Note: the PDK is modified. The flow below ran on ASAP7 with modified .lib files, in which the cells' delays, pin capacitances and power were randomly rescaled. The results are therefore not those of the original ASAP7. The other PDK files (.lef, .gds, wire RC) are unchanged.

===== config.mk =====
export PLATFORM = asap7
export DESIGN_NAME = rising_edge_det
export DESIGN_NICKNAME = d
export VERILOG_FILES = /design/src/rtl/rising_edge_det.sv
export SDC_FILE = /design/constraint.sdc
export NUM_CORES = 1
export LEC_CHECK = 0
export BUFFER_PORTS_ARGS = -buffer_cell BUFx2_ASAP7_75t_R
export CAP_MARGIN = 25
export CORE_AREA = 1 1 5.1 5.3
export CORNER = TC
export DETAILED_ROUTE_END_ITERATION = 7
export DIE_AREA = 0 0 6.1 6.3
export GPL_TIMING_DRIVEN = 1
export HOLD_SLACK_MARGIN = 2.0
export PLACE_DENSITY = 0.76
export SYNTH_ARGS = -nofsm -noshare
export SYNTH_HDL_FRONTEND = slang
export SYNTH_SLANG_ARGS = --single-unit
export TC_NLDM_LIB_FILES = /design/modified/asap7sc7p5t_AO_RVT_TT_nldm_211120.lib /design/modified/asap7sc7p5t_INVBUF_RVT_TT_nldm_220122.lib /design/modified/asap7sc7p5t_OA_RVT_TT_nldm_211120.lib /design/modified/asap7sc7p5t_SIMPLE_RVT_TT_nldm_211120.lib /design/modified/asap7sc7p5t_SEQ_RVT_TT_nldm_220123.lib

===== constraint.sdc =====
# times in ps, capacitances in fF
create_clock -name clk -period 170 [get_ports clk]
set_input_delay 17 -clock clk [delete_from_list [all_inputs] [get_ports clk]]
set_output_delay 17 -clock clk [all_outputs]
set_load 1 [all_outputs]

===== src/rtl/rising_edge_det.sv =====
// rising_edge_det
//   Per-bit synchronous rising-edge detector with an optional input
//   synchronizer chain and a saturating count of edge cycles.
//
// Parameters
//   WIDTH       number of independent input bits
//   SYNC_STAGES synchronizer depth ahead of detection (0..4, 0 = bypass)
//   CNT_W       width of edge_count
//
// Ports
//   clk         sole clock, rising edge
//   resetn      synchronous reset, ACTIVE-HIGH despite the name (1 = reset)
//   data_in     level inputs to monitor
//   data_out    registered one-cycle pulse per 0->1 transition, per bit
//   any_edge    registered OR of the data_out bits
//   edge_count  saturating count of cycles with any_edge asserted
//   cnt_clr     synchronous clear of edge_count, priority over increment
module rising_edge_det #(
  parameter int unsigned WIDTH       = 1,
  parameter int unsigned SYNC_STAGES = 0,
  parameter int unsigned CNT_W       = 8
) (
  input  logic             clk,
  input  logic             resetn,
  input  logic [WIDTH-1:0] data_in,
  output logic [WIDTH-1:0] data_out,
  output logic             any_edge,
  output logic [CNT_W-1:0] edge_count,
  input  logic             cnt_clr
);

  logic [WIDTH-1:0] w_s;
  logic [WIDTH-1:0] w_rise;
  logic             w_any;
  logic [WIDTH-1:0] r_prev;
  logic [WIDTH-1:0] r_data_out;
  logic             r_any_edge;
  logic [CNT_W-1:0] r_edge_count;

  generate
    if (SYNC_STAGES == 0) begin : g_nosync
      assign w_s = data_in;
    end else begin : g_sync
      // Not reset: the chain keeps shifting during reset so that it is
      // flushed of X by the time reset is released.
      logic [WIDTH-1:0] r_sync [SYNC_STAGES];

      always_ff @(posedge clk) begin
        r_sync[0] <= data_in;
        for (int unsigned i = 1; i < SYNC_STAGES; i++) begin
          r_sync[i] <= r_sync[i-1];
        end
      end

      assign w_s = r_sync[SYNC_STAGES-1];
    end
  endgenerate

  assign w_rise = w_s & ~r_prev;
  assign w_any  = |w_rise;

  // History samples through reset, so a level already high at release
  // is treated as old news rather than a fresh edge.
  always_ff @(posedge clk) begin
    r_prev <= w_s;
  end

  always_ff @(posedge clk) begin
    if (resetn) begin
      r_data_out   <= '0;
      r_any_edge   <= 1'b0;
      r_edge_count <= '0;
    end else begin
      r_data_out <= w_rise;
      r_any_edge <= w_any;
      if (cnt_clr) begin
        r_edge_count <= '0;
      end else if (w_any && (r_edge_count != '1)) begin
        r_edge_count <= r_edge_count + 1'b1;
      end
    end
  end

  assign data_out   = r_data_out;
  assign any_edge   = r_any_edge;
  assign edge_count = r_edge_count;

endmodule


===== asap7_excerpts/config.mk =====
# Excerpt of asap7/config.mk
# The design's config.mk overrides what is set with ?=.
export DONT_USE_CELLS          = *x1p*_ASAP7* *xp*_ASAP7*
export DONT_USE_CELLS          += SDF* ICG*
export IO_PLACER_H             ?= M4
export IO_PLACER_V             ?= M5
export PLACE_DENSITY ?= 0.60
export MIN_ROUTING_LAYER       ?= M2
export MIN_CLK_ROUTING_LAYER   ?= M4
export MAX_ROUTING_LAYER       ?= M7

===== asap7_excerpts/tech.lef =====
# Excerpt of asap7/lef/asap7_tech_1x_201209.lef
LAYER M2
  TYPE ROUTING ;
  DIRECTION HORIZONTAL ;
  WIDTH 0.018 ;
  PITCH 0.045 0.036 ;
END M2
LAYER M3
  TYPE ROUTING ;
  DIRECTION VERTICAL ;
  PITCH 0.036 ;
  WIDTH 0.018 ;
END M3
LAYER M4
  TYPE ROUTING ;
  DIRECTION HORIZONTAL ;
  PITCH 0.048 ;
  WIDTH 0.024 ;
END M4
LAYER M5
  TYPE ROUTING ;
  DIRECTION VERTICAL ;
  PITCH 0.048 ;
  WIDTH 0.024 ;
END M5
LAYER M6
  TYPE ROUTING ;
  DIRECTION HORIZONTAL ;
  PITCH 0.064 ;
  WIDTH 0.032 ;
END M6
LAYER M7
  TYPE ROUTING ;
  DIRECTION VERTICAL ;
  PITCH 0.064 ;
  WIDTH 0.032 ;
  TYPE ROUTING ;
  DIRECTION VERTICAL ;
END M7
# Excerpt of asap7/lef/asap7sc7p5t_28_R_1x_220121a.lef
SITE asap7sc7p5t
  CLASS CORE ;
  SIZE 0.054 BY 0.270 ;
END asap7sc7p5t

===== asap7_excerpts/setRC.tcl =====
# Excerpt of asap7/setRC.tcl
# kohm/um and fF/um, for estimates until the routed wires are extracted.
set_layer_rc -layer M2 -resistance 4.62311E-02 -capacitance 1.84542E-01
set_layer_rc -layer M3 -resistance 3.63251E-02 -capacitance 1.53955E-01
set_layer_rc -layer M4 -resistance 2.03083E-02 -capacitance 1.89434E-01
set_layer_rc -layer M5 -resistance 1.93005E-02 -capacitance 1.71593E-01
set_layer_rc -layer M6 -resistance 1.18619E-02 -capacitance 1.76146E-01
set_layer_rc -layer M7 -resistance 1.25311E-02 -capacitance 1.47030E-01
set_wire_rc -signal -resistance 3.23151E-02 -capacitance 1.73323E-01
set_wire_rc -clock -resistance 5.13971E-02 -capacitance 1.44549E-01

===== asap7_excerpts/modified/cells.lib =====
/* modified .lib (not the original values) */
/* An excerpt, not the whole library; the values are the modified ones that the flow read. Cells:
   for some kinds of gate, the type with the most instances after synthesis (run 1). Some cells of
   the worst setup path after layout (run 1) are included. Some of that path's arcs have their delay
   table, with only the index points near the path's slews and loads. Where several tables fit an
   arc's edges, the slowest sets its delay; tables that set no delay on this path are left out. The
   other tables are samples, cut to their first index points. All files have the units and
   conditions of the first. Other cells, attributes and tables are omitted. */
/* /design/modified/asap7sc7p5t_AO_RVT_TT_nldm_211120.lib (modified) */
library (asap7sc7p5t_AO_RVT_TT_nldm_211120) {
  delay_model : table_lookup;
  capacitive_load_unit (1,ff);
  leakage_power_unit : "1pW";
  time_unit : "1ps";
  voltage_unit : "1V";
  nom_voltage : 0.7;
  lu_table_template (delay_template_7x7_x1) {
    variable_1 : input_net_transition;
    variable_2 : total_output_net_capacitance;
  }
  power_lut_template (power_template_7x7_x1) {
    variable_1 : input_transition_time;
    variable_2 : total_output_net_capacitance;
  }
  cell (AOI211x1_ASAP7_75t_R) {
    area : 0.17496;
    leakage_power () {
      value : 65.6043;
    }
    pin (Y) {
      direction : output;
      function : "(!A1 * !B * !C) + (!A2 * !B * !C)";
      timing () {
        related_pin : "A1";
        timing_sense : negative_unate;
        timing_type : combinational;
        cell_rise (delay_template_7x7_x1) {
          index_1 ("5, 10, 20");
          index_2 ("0.72, 1.44, 2.88");
          values ( \
            "9.83097, 12.9362, 19.1123", \
            "10.7952, 13.9088, 20.0959", \
            "12.399, 15.5504, 21.7445" \
          );
        }
      }
      internal_power () {
        related_pin : "C";
        when : "(!A1 * !A2 * !B)";
        rise_power (power_template_7x7_x1) {
          index_1 ("5, 10");
          index_2 ("0.72, 1.44, 2.88");
          values ( \
            "0.151464, 0.153451, 0.155189", \
            "0.147759, 0.149677, 0.152575" \
          );
        }
      }
    }
    pin (A1) {
      direction : input;
      capacitance : 0.829566;
      rise_capacitance : 0.821495;
      fall_capacitance : 0.829566;
    }
    pin (A2) {
      direction : input;
      capacitance : 0.914109;
      rise_capacitance : 0.898167;
      fall_capacitance : 0.914109;
    }
    pin (B) {
      direction : input;
      capacitance : 0.889479;
      rise_capacitance : 0.875633;
      fall_capacitance : 0.889479;
    }
    pin (C) {
      direction : input;
      capacitance : 0.973832;
      rise_capacitance : 0.973832;
      fall_capacitance : 0.973145;
    }
  }
}
/* /design/modified/asap7sc7p5t_INVBUF_RVT_TT_nldm_220122.lib (modified) */
library (asap7sc7p5t_INVBUF_RVT_TT_nldm_211120) {
  lu_table_template (delay_template_7x7_x1) {
    variable_1 : input_net_transition;
    variable_2 : total_output_net_capacitance;
  }
  cell (BUFx6f_ASAP7_75t_R) {
    area : 0.1458;
    leakage_power () {
      value : 372.438;
    }
    pin (Y) {
      direction : output;
      function : "A";
      timing () {
        related_pin : "A";
        timing_sense : positive_unate;
        timing_type : combinational;
        cell_rise (delay_template_7x7_x1) {
          index_1 ("5, 10, 20");
          index_2 ("2.88, 5.76");
          values ( \
            "9.69467, 11.2929", \
            "10.8371, 12.432", \
            "13.0188, 14.6073" \
          );
        }
      }
    }
    pin (A) {
      direction : input;
      capacitance : 1.20287;
      rise_capacitance : 1.20169;
      fall_capacitance : 1.20287;
    }
  }
  cell (INVx1_ASAP7_75t_R) {
    area : 0.04374;
    leakage_power () {
      value : 52.6936;
    }
    pin (Y) {
      direction : output;
      function : "!A";
      timing () {
        related_pin : "A";
        timing_sense : negative_unate;
        timing_type : combinational;
        cell_rise (delay_template_7x7_x1) {
          index_1 ("5, 10");
          index_2 ("0.72, 1.44, 2.88");
          values ( \
            "6.49272, 9.25077, 14.641", \
            "8.1774, 10.9189, 16.2741" \
          );
        }
      }
    }
    pin (A) {
      direction : input;
      capacitance : 0.675722;
      rise_capacitance : 0.675722;
      fall_capacitance : 0.675415;
    }
  }
}
/* /design/modified/asap7sc7p5t_OA_RVT_TT_nldm_211120.lib (modified) */
library (asap7sc7p5t_OA_RVT_TT_nldm_211120) {
  lu_table_template (delay_template_7x7_x1) {
    variable_1 : input_net_transition;
    variable_2 : total_output_net_capacitance;
  }
  power_lut_template (power_template_7x7_x1) {
    variable_1 : input_transition_time;
    variable_2 : total_output_net_capacitance;
  }
  cell (OA211x2_ASAP7_75t_R) {
    area : 0.11664;
    leakage_power () {
      value : 213.902;
    }
    pin (Y) {
      direction : output;
      function : "(A1 * B * C) + (A2 * B * C)";
      timing () {
        related_pin : "B";
        timing_sense : positive_unate;
        timing_type : combinational;
        when : "(A1 * A2 * C)";
        cell_fall (delay_template_7x7_x1) {
          index_1 ("5, 10, 20");
          index_2 ("1.44, 2.88");
          values ( \
            "31.9319, 35.5802", \
            "33.5202, 37.1991", \
            "36.5236, 40.1847" \
          );
        }
      }
      internal_power () {
        related_pin : "C";
        when : "(!A1 * A2 * B)";
        rise_power (power_template_7x7_x1) {
          index_1 ("5, 10, 20");
          index_2 ("1.44, 2.88");
          values ( \
            "0.124067, 0.128142", \
            "0.122767, 0.126934", \
            "0.121842, 0.125689" \
          );
        }
      }
    }
    pin (A1) {
      direction : input;
      capacitance : 0.575949;
      rise_capacitance : 0.570085;
      fall_capacitance : 0.575949;
    }
    pin (A2) {
      direction : input;
      capacitance : 0.609951;
      rise_capacitance : 0.609648;
      fall_capacitance : 0.609951;
    }
    pin (B) {
      direction : input;
      capacitance : 0.464698;
      rise_capacitance : 0.464698;
      fall_capacitance : 0.457308;
    }
    pin (C) {
      direction : input;
      capacitance : 0.477256;
      rise_capacitance : 0.477256;
      fall_capacitance : 0.46711;
    }
  }
}
/* /design/modified/asap7sc7p5t_SIMPLE_RVT_TT_nldm_211120.lib (modified) */
library (asap7sc7p5t_SIMPLE_RVT_TT_nldm_211120) {
  lu_table_template (delay_template_7x7_x1) {
    variable_1 : input_net_transition;
    variable_2 : total_output_net_capacitance;
  }
  cell (AND2x2_ASAP7_75t_R) {
    area : 0.08748;
    leakage_power () {
      value : 169.258;
    }
    pin (Y) {
      direction : output;
      function : "(A * B)";
      timing () {
        related_pin : "A";
        timing_sense : positive_unate;
        timing_type : combinational;
        cell_rise (delay_template_7x7_x1) {
          index_1 ("5, 10");
          index_2 ("1.44, 2.88");
          values ( \
            "17.267, 20.451", \
            "18.3433, 21.5178" \
          );
        }
      }
    }
    pin (A) {
      direction : input;
      capacitance : 0.686323;
      rise_capacitance : 0.686323;
      fall_capacitance : 0.667546;
    }
    pin (B) {
      direction : input;
      capacitance : 0.747377;
      rise_capacitance : 0.746955;
      fall_capacitance : 0.747377;
    }
  }
  cell (NAND2x1_ASAP7_75t_R) {
    area : 0.08748;
    leakage_power () {
      value : 134.116;
    }
    pin (Y) {
      direction : output;
      function : "(!A) + (!B)";
      timing () {
        related_pin : "A";
        timing_sense : negative_unate;
        timing_type : combinational;
        cell_rise (delay_template_7x7_x1) {
          index_1 ("5, 10, 20");
          index_2 ("0.72, 1.44");
          values ( \
            "7.99037, 10.2728", \
            "9.31123, 11.6686", \
            "12.128, 14.441" \
          );
        }
      }
    }
    pin (A) {
      direction : input;
      capacitance : 1.41596;
      rise_capacitance : 1.41596;
      fall_capacitance : 1.36418;
    }
    pin (B) {
      direction : input;
      capacitance : 1.41617;
      rise_capacitance : 1.41405;
      fall_capacitance : 1.41617;
    }
  }
  cell (NOR2x1_ASAP7_75t_R) {
    area : 0.08748;
    leakage_power () {
      value : 128.018;
    }
    pin (Y) {
      direction : output;
      function : "(!A * !B)";
      timing () {
        related_pin : "A";
        timing_sense : negative_unate;
        timing_type : combinational;
        cell_rise (delay_template_7x7_x1) {
          index_1 ("5, 10");
          index_2 ("0.72, 1.44");
          values ( \
            "8.45149, 11.0064", \
            "9.82071, 12.3957" \
          );
        }
      }
    }
    pin (A) {
      direction : input;
      capacitance : 1.19162;
      rise_capacitance : 1.14685;
      fall_capacitance : 1.19162;
    }
    pin (B) {
      direction : input;
      capacitance : 1.21044;
      rise_capacitance : 1.21044;
      fall_capacitance : 1.2075;
    }
  }
  cell (OR2x2_ASAP7_75t_R) {
    area : 0.08748;
    leakage_power () {
      value : 186.231;
    }
    pin (Y) {
      direction : output;
      function : "(A) + (B)";
    }
    pin (A) {
      direction : input;
      capacitance : 0.765143;
      rise_capacitance : 0.748142;
      fall_capacitance : 0.765143;
    }
    pin (B) {
      direction : input;
      capacitance : 0.786354;
      rise_capacitance : 0.786354;
      fall_capacitance : 0.784534;
    }
  }
  cell (OR4x1_ASAP7_75t_R) {
    area : 0.10206;
    pin (Y) {
      direction : output;
      function : "(A) + (B) + (C) + (D)";
      timing () {
        related_pin : "A";
        timing_sense : positive_unate;
        timing_type : combinational;
        cell_fall (delay_template_7x7_x1) {
          index_1 ("20, 40");
          index_2 ("2.88, 5.76");
          values ( \
            "31.421, 39.0428", \
            "35.321, 42.9488" \
          );
        }
      }
    }
    pin (A) {
      direction : input;
      capacitance : 0.900224;
      rise_capacitance : 0.900224;
      fall_capacitance : 0.894672;
    }
    pin (B) {
      direction : input;
      capacitance : 0.833301;
      rise_capacitance : 0.817022;
      fall_capacitance : 0.833301;
    }
    pin (C) {
      direction : input;
      capacitance : 0.827143;
      rise_capacitance : 0.810914;
      fall_capacitance : 0.827143;
    }
    pin (D) {
      direction : input;
      capacitance : 0.85652;
      rise_capacitance : 0.837736;
      fall_capacitance : 0.85652;
    }
  }
  cell (OR5x1_ASAP7_75t_R) {
    area : 0.11664;
    pin (Y) {
      direction : output;
      function : "(A) + (B) + (C) + (D) + (E)";
      timing () {
        related_pin : "D";
        timing_sense : positive_unate;
        timing_type : combinational;
        cell_fall (delay_template_7x7_x1) {
          index_1 ("20, 40, 80");
          index_2 ("0.72, 1.44");
          values ( \
            "33.0143, 36.1371", \
            "35.4633, 38.5952", \
            "39.2296, 42.4427" \
          );
        }
      }
    }
    pin (A) {
      direction : input;
      capacitance : 0.780158;
      rise_capacitance : 0.780158;
      fall_capacitance : 0.778098;
    }
    pin (B) {
      direction : input;
      capacitance : 0.709197;
      rise_capacitance : 0.691816;
      fall_capacitance : 0.709197;
    }
    pin (C) {
      direction : input;
      capacitance : 0.706689;
      rise_capacitance : 0.688809;
      fall_capacitance : 0.706689;
    }
    pin (D) {
      direction : input;
      capacitance : 0.70764;
      rise_capacitance : 0.690132;
      fall_capacitance : 0.70764;
    }
    pin (E) {
      direction : input;
      capacitance : 0.763975;
      rise_capacitance : 0.745199;
      fall_capacitance : 0.763975;
    }
  }
}
/* /design/modified/asap7sc7p5t_SEQ_RVT_TT_nldm_220123.lib (modified) */
library (asap7sc7p5t_SEQ_RVT_TT_nldm_220123) {
  lu_table_template (delay_template_7x7) {
    variable_1 : input_net_transition;
    variable_2 : total_output_net_capacitance;
  }
  power_lut_template (passive_power_template_7x1) {
    variable_1 : input_transition_time;
  }
  cell (DFFHQNx1_ASAP7_75t_R) {
    area : 0.2916;
    leakage_power () {
      value : 346.903;
    }
    pin (QN) {
      direction : output;
      function : "IQN";
      timing () {
        related_pin : "CLK";
        timing_sense : non_unate;
        timing_type : rising_edge;
        cell_fall (delay_template_7x7) {
          index_1 ("5, 10, 20, 40");
          index_2 ("0.72, 1.44, 2.88");
          values ( \
            "34.0474, 37.9718, 44.2087", \
            "35.3515, 39.2749, 45.5123", \
            "37.805, 41.7296, 47.9657", \
            "42.0332, 45.9517, 52.1866" \
          );
        }
      }
    }
    pin (CLK) {
      direction : input;
      capacitance : 0.550694;
      rise_capacitance : 0.550382;
      fall_capacitance : 0.550694;
      internal_power () {
        when : "(!D * !QN)";
        fall_power (passive_power_template_7x1) {
          index_1 ("5, 10, 20");
          values ( \
            "0.436116, 0.433508, 0.429025" \
          );
        }
      }
    }
    pin (D) {
      direction : input;
      capacitance : 0.648234;
      rise_capacitance : 0.648234;
      fall_capacitance : 0.644619;
    }
    ff (IQN,IQNN) {
      clocked_on : "CLK";
      next_state : "!D";
    }
  }
}

# results with the modified .lib
-- Use of the excerpt's cells after synthesis (run 1)
- cells by type (cell ; count ; total area (um^2)):
    DFFHQNx1 ; 10 ; 2.916
    INVx1 ; 9 ; 0.394
    OR2x2 ; 5 ; 0.437
    OA211x2 ; 4 ; 0.467
    NOR2x1 ; 4 ; 0.350
    AOI211x1 ; 3 ; 0.525
    BUFx6f ; 3 ; 0.437
    OR4x1 ; 3 ; 0.306
    AND2x2 ; 2 ; 0.175
    NAND2x1 ; 2 ; 0.175
    OR5x1 ; 1 ; 0.117
    types not in the excerpt (7) ; 12 ; 1.516
    total ; 58 ; 7.815

-- Cell delays on the worst setup path of the routed design (run 1)
Extracted parasitics: loads include the wires, and delays are computed at the effective capacitance, not at the whole load.
- kind: register -> register
- clock arrival at the launching flip-flop: 26.4 ps
- arcs (cell ; arc ; edge in and out ; wire delay to the input (ps) ; input transition (ps) ; fanout ; load capacitance (fF) ; cell delay (ps)):
    DFFHQNx1 ; CLK -> QN ; rise -> fall ; 0.0 ; 15.2 ; 3 ; 2.35 ; 44.4
    OR4x1 ; A -> Y ; fall -> fall ; 0.1 ; 24.0 ; 3 ; 2.95 ; 32.3
    OR5x1 ; D -> Y ; fall -> fall ; 0.3 ; 20.8 ; 1 ; 0.52 ; 32.3
    OA211x2 ; B -> Y ; fall -> fall ; 0.0 ; 9.9 ; 1 ; 0.83 ; 31.9
- arrival time: 167.8 ps
- data required time: 192.0 ps
- setup slack: 24.2 ps

# results with the modified .lib
==> results of run 1 <==
## layout by cell type (no fill, tap or decap), drive strengths merged
cell type / synthesis / routed
INV: 9 / 9
NAND2: 2 / 2
OA31: 2 / 2
AOI21: 1 / 1
OA21: 1 / 1
NOR2: 4 / 4
OA211: 4 / 4
OR2: 5 / 5
DFFHQN: 10 / 10
OR5: 1 / 1
BUF: 6 / 27
NOR3: 2 / 2
OR4: 3 / 3
AND2: 2 / 2
OR3: 1 / 1
AOI211: 3 / 3
OAI21: 2 / 2
## metrics by stage
stage	utilization (%)	cell area (sq um)
2_1_floorplan	-	7.81
3_3_place_gp	58.5	9.59
3_5_place_dp	58.5	9.59
4_1_cts	61.4	10.1
5_1_grt	61.9	10.1
6_report	61.9	10.1
## cells by family (layout without fill, tap and decap cells)
group	after synthesis	count (layout)	synth area share, %
buffers and inverters	15	36	13.4
flip-flops	10	10	37.3
AND/OR/NAND/NOR	20	20	25.2
AO/OA/AOI/OAI	13	13	24.1
## power by group
group          internal, W  switching, W  total (W)
clock network    0.0000332     0.0000271  0.0000603
registers        0.0000537   0.000000480  0.0000542
logic           0.00000519    0.00000667  0.0000119
total            0.0000921     0.0000343   0.000126
## worst max-delay path: stages, from the launching register on
cell	delay, ps
DFFHQNx1	44
OR4x1	32
OR5x1	32
OA211x2	32
## final cells by class
class | instances | area share [%]
Multi-Input combinational cell | 33 | 37.9
Clock buffer | 4 | 3.30
Tap cell | 30 | 8.62
Inverter | 9 | 3.88
Sequential cell | 10 | 28.7
Timing Repair Buffer | 23 | 17.5
## state kept, by name, summed over array words and instances (netlist names)
signal / cells
r_prev: 1
edge_count: 8
any_edge: 1
## how the worst min path moves through the flow
stage / end / slack, ps / startpoint / cells past startpoint
floorplan: r_prev / 9 / data_in / 0
global placement: r_prev / 21 / data_in / 1
detailed placement: r_prev / 21 / data_in / 1
CTS: r_prev / 2 / data_in / 2
global route: any_edge / 11 / resetn / 3
finish: any_edge / 11 / resetn / 3
## timing repair
action,CTS,global route
resized for setup,0,0
endpoints found under the hold margin,2,1
hold buffers,2,1
setup buffers,0,0
## per-layer routing
layer,global-route usage [%],up-vias
M1,-,234
M2,9.14,280
M3,8.62,23
M4,2.52,12
M5,3.16,0
M6,0,0
M7,0,-
==> run_results.csv, run 1 <==
group,metric,value,unit
drt,m2Wirelength,43,microns
synth,synthFlopType,"DFFHQNx1",
timing,worst_slack,24.2,ps
drt,drt-initial-drc-count,0,
drt,wl_m3,63,microns
cts,clock_latency,26,ps
synth,syn_area,7.82,sq um
power_and_ir_drop,ir_drop,2.88,mV
placed_design,dp_cells,102,
floorplan,coreArea,16.4,sq um
drt,top_layer,"M5",
timing,slew_violations,0,
timing,grt_setup_unrepaired,"false",
setup_path,r2r_cells,3,
cts,cts_tree,"built",
setup_path,required,192,ps
cts,cts_root_buf,"BUFx2",
power_and_ir_drop,power_density,12500,mW/mm^2
timing,holdWs,11.2,ps
synth,ys_seq_elements,10,
timing,clock.fmax,6860,MHz
timing,worst_pin_slew,31.7,ps
timing,setup_viol,0,
final_layout,finalNetCount,84,
synth,synth_common_cells,"DFFHQNx1, INVx1, OR2x2, NOR2x1, OA211x2",
drt,ant_nets,0,
timing,min_period,146,ps
final_layout,drive_above_1_share,51.9,%
floorplan,initial_core_util,47.6,%
cts,cts.sinks,10,
drt,drc,0,
synth,synthTopCellsByArea,"DFFHQNx1, AOI211x1, OA211x2",
setup_path,rrSetupSlack,24,ps
placed_design,gp_congestion,0.490,
final_layout,fill_cells,87,
final_layout,diodes,0,
drt,dr.pass1.iters,1,
final_layout,multi_input_area,3.85,sq um
cts,clk_pin_slew_worst_paths,15,ps
floorplan,io_pins,14,
drt,wl_per_cell,1.17,microns
synth,syn_inst,58,
placed_design,port_buffers,13,
grt,track_usage,4.73,%
timing,fin_crit_sh,85.7,%
synth,yosysTopAreaCell,"DFFHQNx1",
synth,synth.most_common_cell,"DFFHQNx1",
setup_path,arrival,168,ps
grt,grt.overflow.total,0,
grt,grt_max_degree,8,
final_layout,area_growth,29.8,%
placed_design,post-dp-hpwl,106,microns
setup_path,critPathLaunch,"edge_count[3]",
drt,viasPerCell,5.04,
timing,hold_viol,0,
grt,grt_pass1_vias,550,
run,cap_violations,0,
synth,async_flop_share,0,%
synth,synth.avg_cell_area,0.135,sq um
timing,relSlewSlack,90.1,%
floorplan,die_y,6.30,microns
floorplan,dieArea,38.4,sq um
final_layout,instances_no_fill,109,
synth,ys_types,18,
worst_hold_path,hp-class,"input port to flip-flop",
power_and_ir_drop,leakagePower,10.8,nW
cts,cts_buffers,3,
grt,grt_pass1_wl,222,microns
power_and_ir_drop,p_total,0.000126,W
floorplan,rows,15,
drt,wirelength,127,microns
setup_path,reg2reg_to,"edge_count[6]",
setup_path,crit_path_start_kind,"flip-flop",
setup_path,setup.worst_path.end,"edge_count[6]",
synth,seq_area_frac_synth,37.3,%
placed_design,place_ws,24.5,ps
drt,routed-wl-m4,12,microns
final_layout,ff_latch_area,2.92,sq um
cts,cts_max_level,1,
timing,tns,0,ps
timing,finClkSkew,1.92,ps
synth,synth_top_area_share,37.3,%
cts,clockBufferDepth,2,
synth,yosys_warnings,1,
floorplan,fp.dieW,6.10,microns
setup_path,crit_fanout,3,
run_status,status,"finished, final reports clean",
setup_path,r2r-start,"edge_count[3]",
setup_path,timing_worst_setup_path_type,"flip-flop to flip-flop",
synth,synthesis.nets,62,
drt,num_vias,549,
setup_path,crit_path_end_kind,"flip-flop",
Power figures use the tool's default switching activity.
==> run 2: changes to the inputs <==
--- a/config.mk
+++ b/config.mk
@@ -5,15 +5,16 @@
 export SDC_FILE = /design/constraint.sdc
 export NUM_CORES = 1
 export LEC_CHECK = 0
+export ABC_AREA = 1
 export BUFFER_PORTS_ARGS = -buffer_cell BUFx2_ASAP7_75t_R
 export CAP_MARGIN = 25
-export CORE_AREA = 1 1 5.1 5.3
+export CORE_MARGIN = 1
+export CORE_UTILIZATION = 52
 export CORNER = TC
 export DETAILED_ROUTE_END_ITERATION = 7
-export DIE_AREA = 0 0 6.1 6.3
 export GPL_TIMING_DRIVEN = 1
 export HOLD_SLACK_MARGIN = 2.0
-export PLACE_DENSITY = 0.76
+export PLACE_DENSITY = 0.8
 export SYNTH_ARGS = -nofsm -noshare
 export SYNTH_HDL_FRONTEND = slang
 export SYNTH_SLANG_ARGS = --single-unit
# results with the modified .lib
==> run_results.csv, run 2 <==
group,metric,value,unit
drt,viasPerCell,5.16,
final_layout,design_area,11.2,sq um
setup_path,rrSetupSlack,8,ps
setup_path,slowest_stage,"DFFHQNx1",
synth,synthTopCellsByArea,"DFFHQNx1, AOI21x1, NAND2x1",
synth,synthesis.nets,74,
drt,wl_per_cell,1.11,microns
synth,synthFlopType,"DFFHQNx1",
drt,wl_m3,68,microns
synth,syn_area,8.60,sq um
setup_path,arrival,179,ps
timing,tns,0,ps
cts,cts_buffers,3,
cts,clk_pin_slew_worst_paths,15,ps
floorplan,die_y,6.07,microns
cts,cts_root_buf,"BUFx2",
final_layout,largest_register_ffs,8,
power_and_ir_drop,pwr-share-comb,10.4,%
setup_path,worstPathCellList,"OR2x2 > NOR2x2 > AOI21x1 > AO21x2 > NOR2x2",
final_layout,drive_above_1_share,42.6,%
final_layout,finalNetCount,99,
timing,relSlewSlack,76.6,%
placed_design,gp_congestion,0.490,
placed_design,place_ws,7.96,ps
timing,min_period,162,ps
synth,async_flop_share,0,%
run,cap_violations,0,
cts,holdBufCountCts,2,
cts,clockBufferDepth,2,
synth,ys_types,21,
cts,cts_tree,"built",
floorplan,fp.dieW,6.07,microns
floorplan,rows,14,
drt,m2Wirelength,47,microns
setup_path,crit_fanout,6,
synth,synth.most_common_cell,"INVx1",
timing,clock.fmax,6180,MHz
final_layout,diodes,0,
timing,fin_crit_sh,95.2,%
synth,synth_common_cells,"INVx1, AOI21x1, DFFHQNx1, NAND2x1, NOR2x1",
floorplan,io_pins,14,
final_layout,final_cell_mix,"BUFx2, INVx1, AOI21x1, DFFHQNx1, NAND2x1",
grt,grt.overflow.total,0,
worst_hold_path,hold_path_startpoint,"data_in",
grt,grt_pass1_wl,241,microns
drt,drc,0,
synth,synth.avg_cell_area,0.123,sq um
timing,grt_setup_unrepaired,"false",
timing,worst_pin_slew,75.0,ps
power_and_ir_drop,leakagePower,11.5,nW
setup_path,crit_path_start_kind,"flip-flop",
timing,slew_violations,0,
floorplan,coreArea,15.1,sq um
worst_hold_path,hp-class,"input port to flip-flop",
power_and_ir_drop,pwr-share-clk,47.1,%
final_layout,area_growth,30.7,%
timing,finClkSkew,1.71,ps
setup_path,r2r-start,"edge_count[1]",
synth,synth_top_area_share,33.9,%
setup_path,crit_path_end_kind,"flip-flop",
drt,ant_nets,0,
run_status,status,"finished, final reports clean",
placed_design,port_buffers,13,
power_and_ir_drop,switching_power,0.0000368,W
setup_path,critPathLaunch,"edge_count[1]",
power_and_ir_drop,p_seq_share,42.6,%
setup_path,path_common_cell,"NOR2x2",
drt,drt-initial-drc-count,6,
grt,grt_pass1_vias,626,
setup_path,path_buf_inv,0,
synth,syn_inst,70,
drt,routed-wl-m4,12,microns
setup_path,cp_top_family,"flip-flops",
final_layout,final_common_cell,"BUFx2",
cts,clock_latency,26,ps
placed_design,placed_cell_area,10.8,sq um
cts,cts_max_level,1,
floorplan,initial_core_util,56.9,%
cts,cts_post_setup_buffers_inserted,0,
cts,cts_resized,0,
cts,cts.sinks,10,
grt,track_usage,5.36,%
power_and_ir_drop,swShare,28.7,%
grt,grt_max_degree,8,
synth,yosys_warnings,1,
setup_path,timing_worst_setup_path_type,"flip-flop to flip-flop",
timing,worst_slack,8.15,ps
placed_design,post-dp-hpwl,115,microns
setup_path,critPathMaxStageDelay,51,ps
synth,yosysTopAreaCell,"DFFHQNx1",
synth,ys_seq_elements,10,
drt,dr.pass1.iters,2,
floorplan,dieArea,36.8,sq um
drt,num_vias,629,
timing,hold_viol,0,
synth,seq_area_frac_synth,33.9,%
power_and_ir_drop,p_int,0.0000917,W
setup_path,required,187,ps
drt,wirelength,136,microns
power_and_ir_drop,power_density,11400,mW/mm^2
power_and_ir_drop,ir_drop,2.64,mV
timing,setup_viol,0,
run 2: cell types whose count changed in the layout (fill, tap and decap cells not counted), moves of 2 or more:
cell,delta
OR2x2,-3
OR4x1,-3
NAND2x1,+6
OA31x2,-2
NAND2x2,+2
NOR2x2,+4
INVx1,+3
NOR3x1,-2
AOI21x1,+9
NOR2x1,+2
AOI211x1,-2
OA211x2,-4
run 2: metal layers:
metal,vias to the layer above,GRT usage [%],part of all wire [%]
M3,33,11.2,50
M1,265,-,-
M5,0,3.19,5.9
M6,0,0,0
M7,-,0,0
M4,11,2.15,8.8
M2,320,9.71,35
run 2: kinds of logic after synthesis:
group,synth area share (%)
compound gates,23.1
xor+xnor,1.86
buf+inv,9.32
flops,33.9
simple gates,31.9
run 2: metrics by stage:
stage	instances	power [W]	hold WS, ps	util [%]
after floorplan	70	0.0000641	9.05	-
after global placement	116	0.0000687	22.6	71.2
after detailed placement	116	0.0000687	22.7	71.2
after CTS	122	0.000129	3.62	74.4
after global routing	122	0.000132	3.54	74.4
final	122	0.000129	4.18	74.4
run 2: worst paths after layout:
| kind | depth (start not counted) | endpoint |
|---|---|---|
| setup / recovery | 5 | edge_count[3] |
| hold / removal | 2 | r_prev |
| setup reg to reg | 5 | edge_count[3] |
| hold reg to reg | 2 | edge_count[7] |
run 2: area by class of cell:
class | instances | area [sq um]
clock buffer | 4 | 0.335
fill | 80 | 3.86
inverter | 13 | 0.583
multi-input combinational | 45 | 4.88
sequential | 10 | 2.92
tap | 28 | 0.816
timing repair buffer | 22 | 1.71
run 2: power by group through the flow:
stage          clock [W]  sequential (W)  combinational, W
2_1_floorplan          0       0.0000563        0.00000776
3_3_place_gp           0       0.0000562         0.0000124
3_5_place_dp           0       0.0000563         0.0000125
4_1_cts        0.0000614       0.0000547         0.0000134
5_1_grt        0.0000629       0.0000547         0.0000140
6_report       0.0000605       0.0000547         0.0000133
==> run 3: changes to the inputs <==
--- a/config.mk
+++ b/config.mk
@@ -12,9 +12,10 @@
 export CORE_UTILIZATION = 52
 export CORNER = TC
 export DETAILED_ROUTE_END_ITERATION = 7
-export GPL_TIMING_DRIVEN = 1
+export GPL_TIMING_DRIVEN = 0
 export HOLD_SLACK_MARGIN = 2.0
 export PLACE_DENSITY = 0.8
+export REMOVE_ABC_BUFFERS = 1
 export SYNTH_ARGS = -nofsm -noshare
 export SYNTH_HDL_FRONTEND = slang
 export SYNTH_SLANG_ARGS = --single-unit
# results with the modified .lib
==> run_results.csv, run 3 (synthesis results as in run 2) <==
group,metric,value,unit
floorplan,coreArea,15.1,sq um
grt,grt_pass1_vias,578,
floorplan,die_y,6.07,microns
power_and_ir_drop,leakagePower,10.5,nW
grt,grt_max_degree,8,
timing,finClkSkew,1.73,ps
cts,cts_tree,"built",
drt,wirelength,129,microns
setup_path,arrival,182,ps
floorplan,io_pins,14,
timing,slew_violations,0,
cts,clk_pin_slew_worst_paths,14,ps
worst_hold_path,hold_path_depth,2,
timing,hold_viol,0,
cts,cts_root_buf,"BUFx2",
final_layout,final_common_cell,"BUFx2",
floorplan,rows,14,
final_layout,largest_register_ffs,8,
final_layout,design_area,10.7,sq um
setup_path,crit_path_start_kind,"flip-flop",
timing,setup_viol,0,
final_layout,area_growth,24.2,%
cts,clock_latency,26,ps
run,cap_violations,0,
placed_design,port_buffers,13,
setup_path,r2r_cells,5,
drt,ant_nets,0,
setup_path,r2r-start,"edge_count[1]",
setup_path,timing_worst_setup_path_type,"flip-flop to flip-flop",
floorplan,fp.dieW,6.07,microns
cts,clockBufferDepth,2,
placed_design,post-dp-hpwl,103,microns
setup_path,reg2reg_to,"edge_count[5]",
worst_hold_path,min_to,"r_prev",
timing,holdWs,5.28,ps
cts,cts_buffers,3,
drt,viasPerCell,5.21,
final_layout,finish.utilization,70.8,%
floorplan,initial_core_util,56.9,%
final_layout,drive_above_1_share,41.4,%
worst_hold_path,hold_path_startpoint,"data_in",
timing,clock.fmax,6090,MHz
drt,drt-initial-drc-count,6,
floorplan,dieArea,36.8,sq um
power_and_ir_drop,ir_drop,2.39,mV
drt,dr.pass1.iters,2,
timing,relSlewSlack,76.8,%
cts,cts.sinks,10,
timing,min_period,164,ps
setup_path,rrSetupSlack,6,ps
placed_design,gp_congestion,0.484,
timing,worst_pin_slew,74.3,ps
final_layout,final_cell_mix,"BUFx2, INVx1, AOI21x1",
setup_path,crit_path_end_kind,"flip-flop",
setup_path,crit_fanout,4,
worst_hold_path,hp-class,"input port to flip-flop",
grt,grt_pass1_wl,220,microns
timing,tns,0,ps
placed_design,placed_cell_area,10.1,sq um
grt,track_usage,5.01,%
timing,grt_setup_unrepaired,"false",
drt,wl_per_cell,1.12,microns
grt,grt.overflow.total,0,
final_layout,finalNetCount,93,
timing,fin_crit_sh,96.6,%
run_status,status,"finished, final reports clean",
drt,drc,0,
cts,cts_max_level,1,
power_and_ir_drop,power_density,10600,mW/mm^2
final_layout,diodes,0,
setup_path,required,187,ps
drt,num_vias,599,
-- run 3: cell types whose count changed in the layout (fill, tap and decap cells not counted), sizes merged --
cell and change:
BUF -7
-- run 3: worst max path at each step --
stage | startpoint | to | depth (start not counted)
global placement | edge_count[4] | edge_count[4] | 5
detailed placement | edge_count[4] | edge_count[1] | 5
floorplan | edge_count[4] | edge_count[5] | 5
global route | edge_count[1] | edge_count[5] | 5
CTS | edge_count[4] | edge_count[3] | 5
finish | edge_count[1] | edge_count[5] | 5
-- run 3: cell type report --
type	count	area (sq um)
clock buffer	3	0.219
tap	28	0.816
multi-input combinational	45	4.94
sequential	10	2.95
timing repair buffer	16	1.18
fill	92	4.42
inverter	13	0.583
-- run 3: stage by stage --
step | power [W] | setup slack [ps] | std cells
5_1_grt | 0.000116 | 0.475 | 115
4_1_cts | 0.000113 | 3.78 | 114
2_1_floorplan | 0.0000638 | 6.30 | 68
3_5_place_dp | 0.0000676 | -3.97 | 109
6_report | 0.000113 | 5.78 | 115
3_3_place_gp | 0.0000676 | -2.17 | 109
-- run 3: layer usage --
metal	up-vias	wire [microns]	GRT usage, %
M3	21	60	9.07
M1	252	-	-
M2	314	46	9.06
M5	0	9	3.68
M6	0	0	0
M4	12	11	3.10
M7	-	0	0
-- run 3: report_power, final --
group	switching (W)	internal (W)
clock network	0.0000250	0.0000210
registers	0.00000108	0.0000539
logic	0.00000812	0.00000390
total	0.0000342	0.0000787
-- run 3: timing repair --
item	4_1_cts	5_1_grt
pin swaps	0	1
hold endpoints to repair	2	0
gates resized for setup	1	2
hold buffers	2	0
setup buffers	0	1
endpoints found under the setup margin	4	2
-- run 3: worst max-delay path: stages, from the launching register on --
cell and delay (ps):
DFFHQNx1 56, NOR2x2 25, NAND2x2 20, OAI21x1 22, AO21x1 22, AOI21x1 8
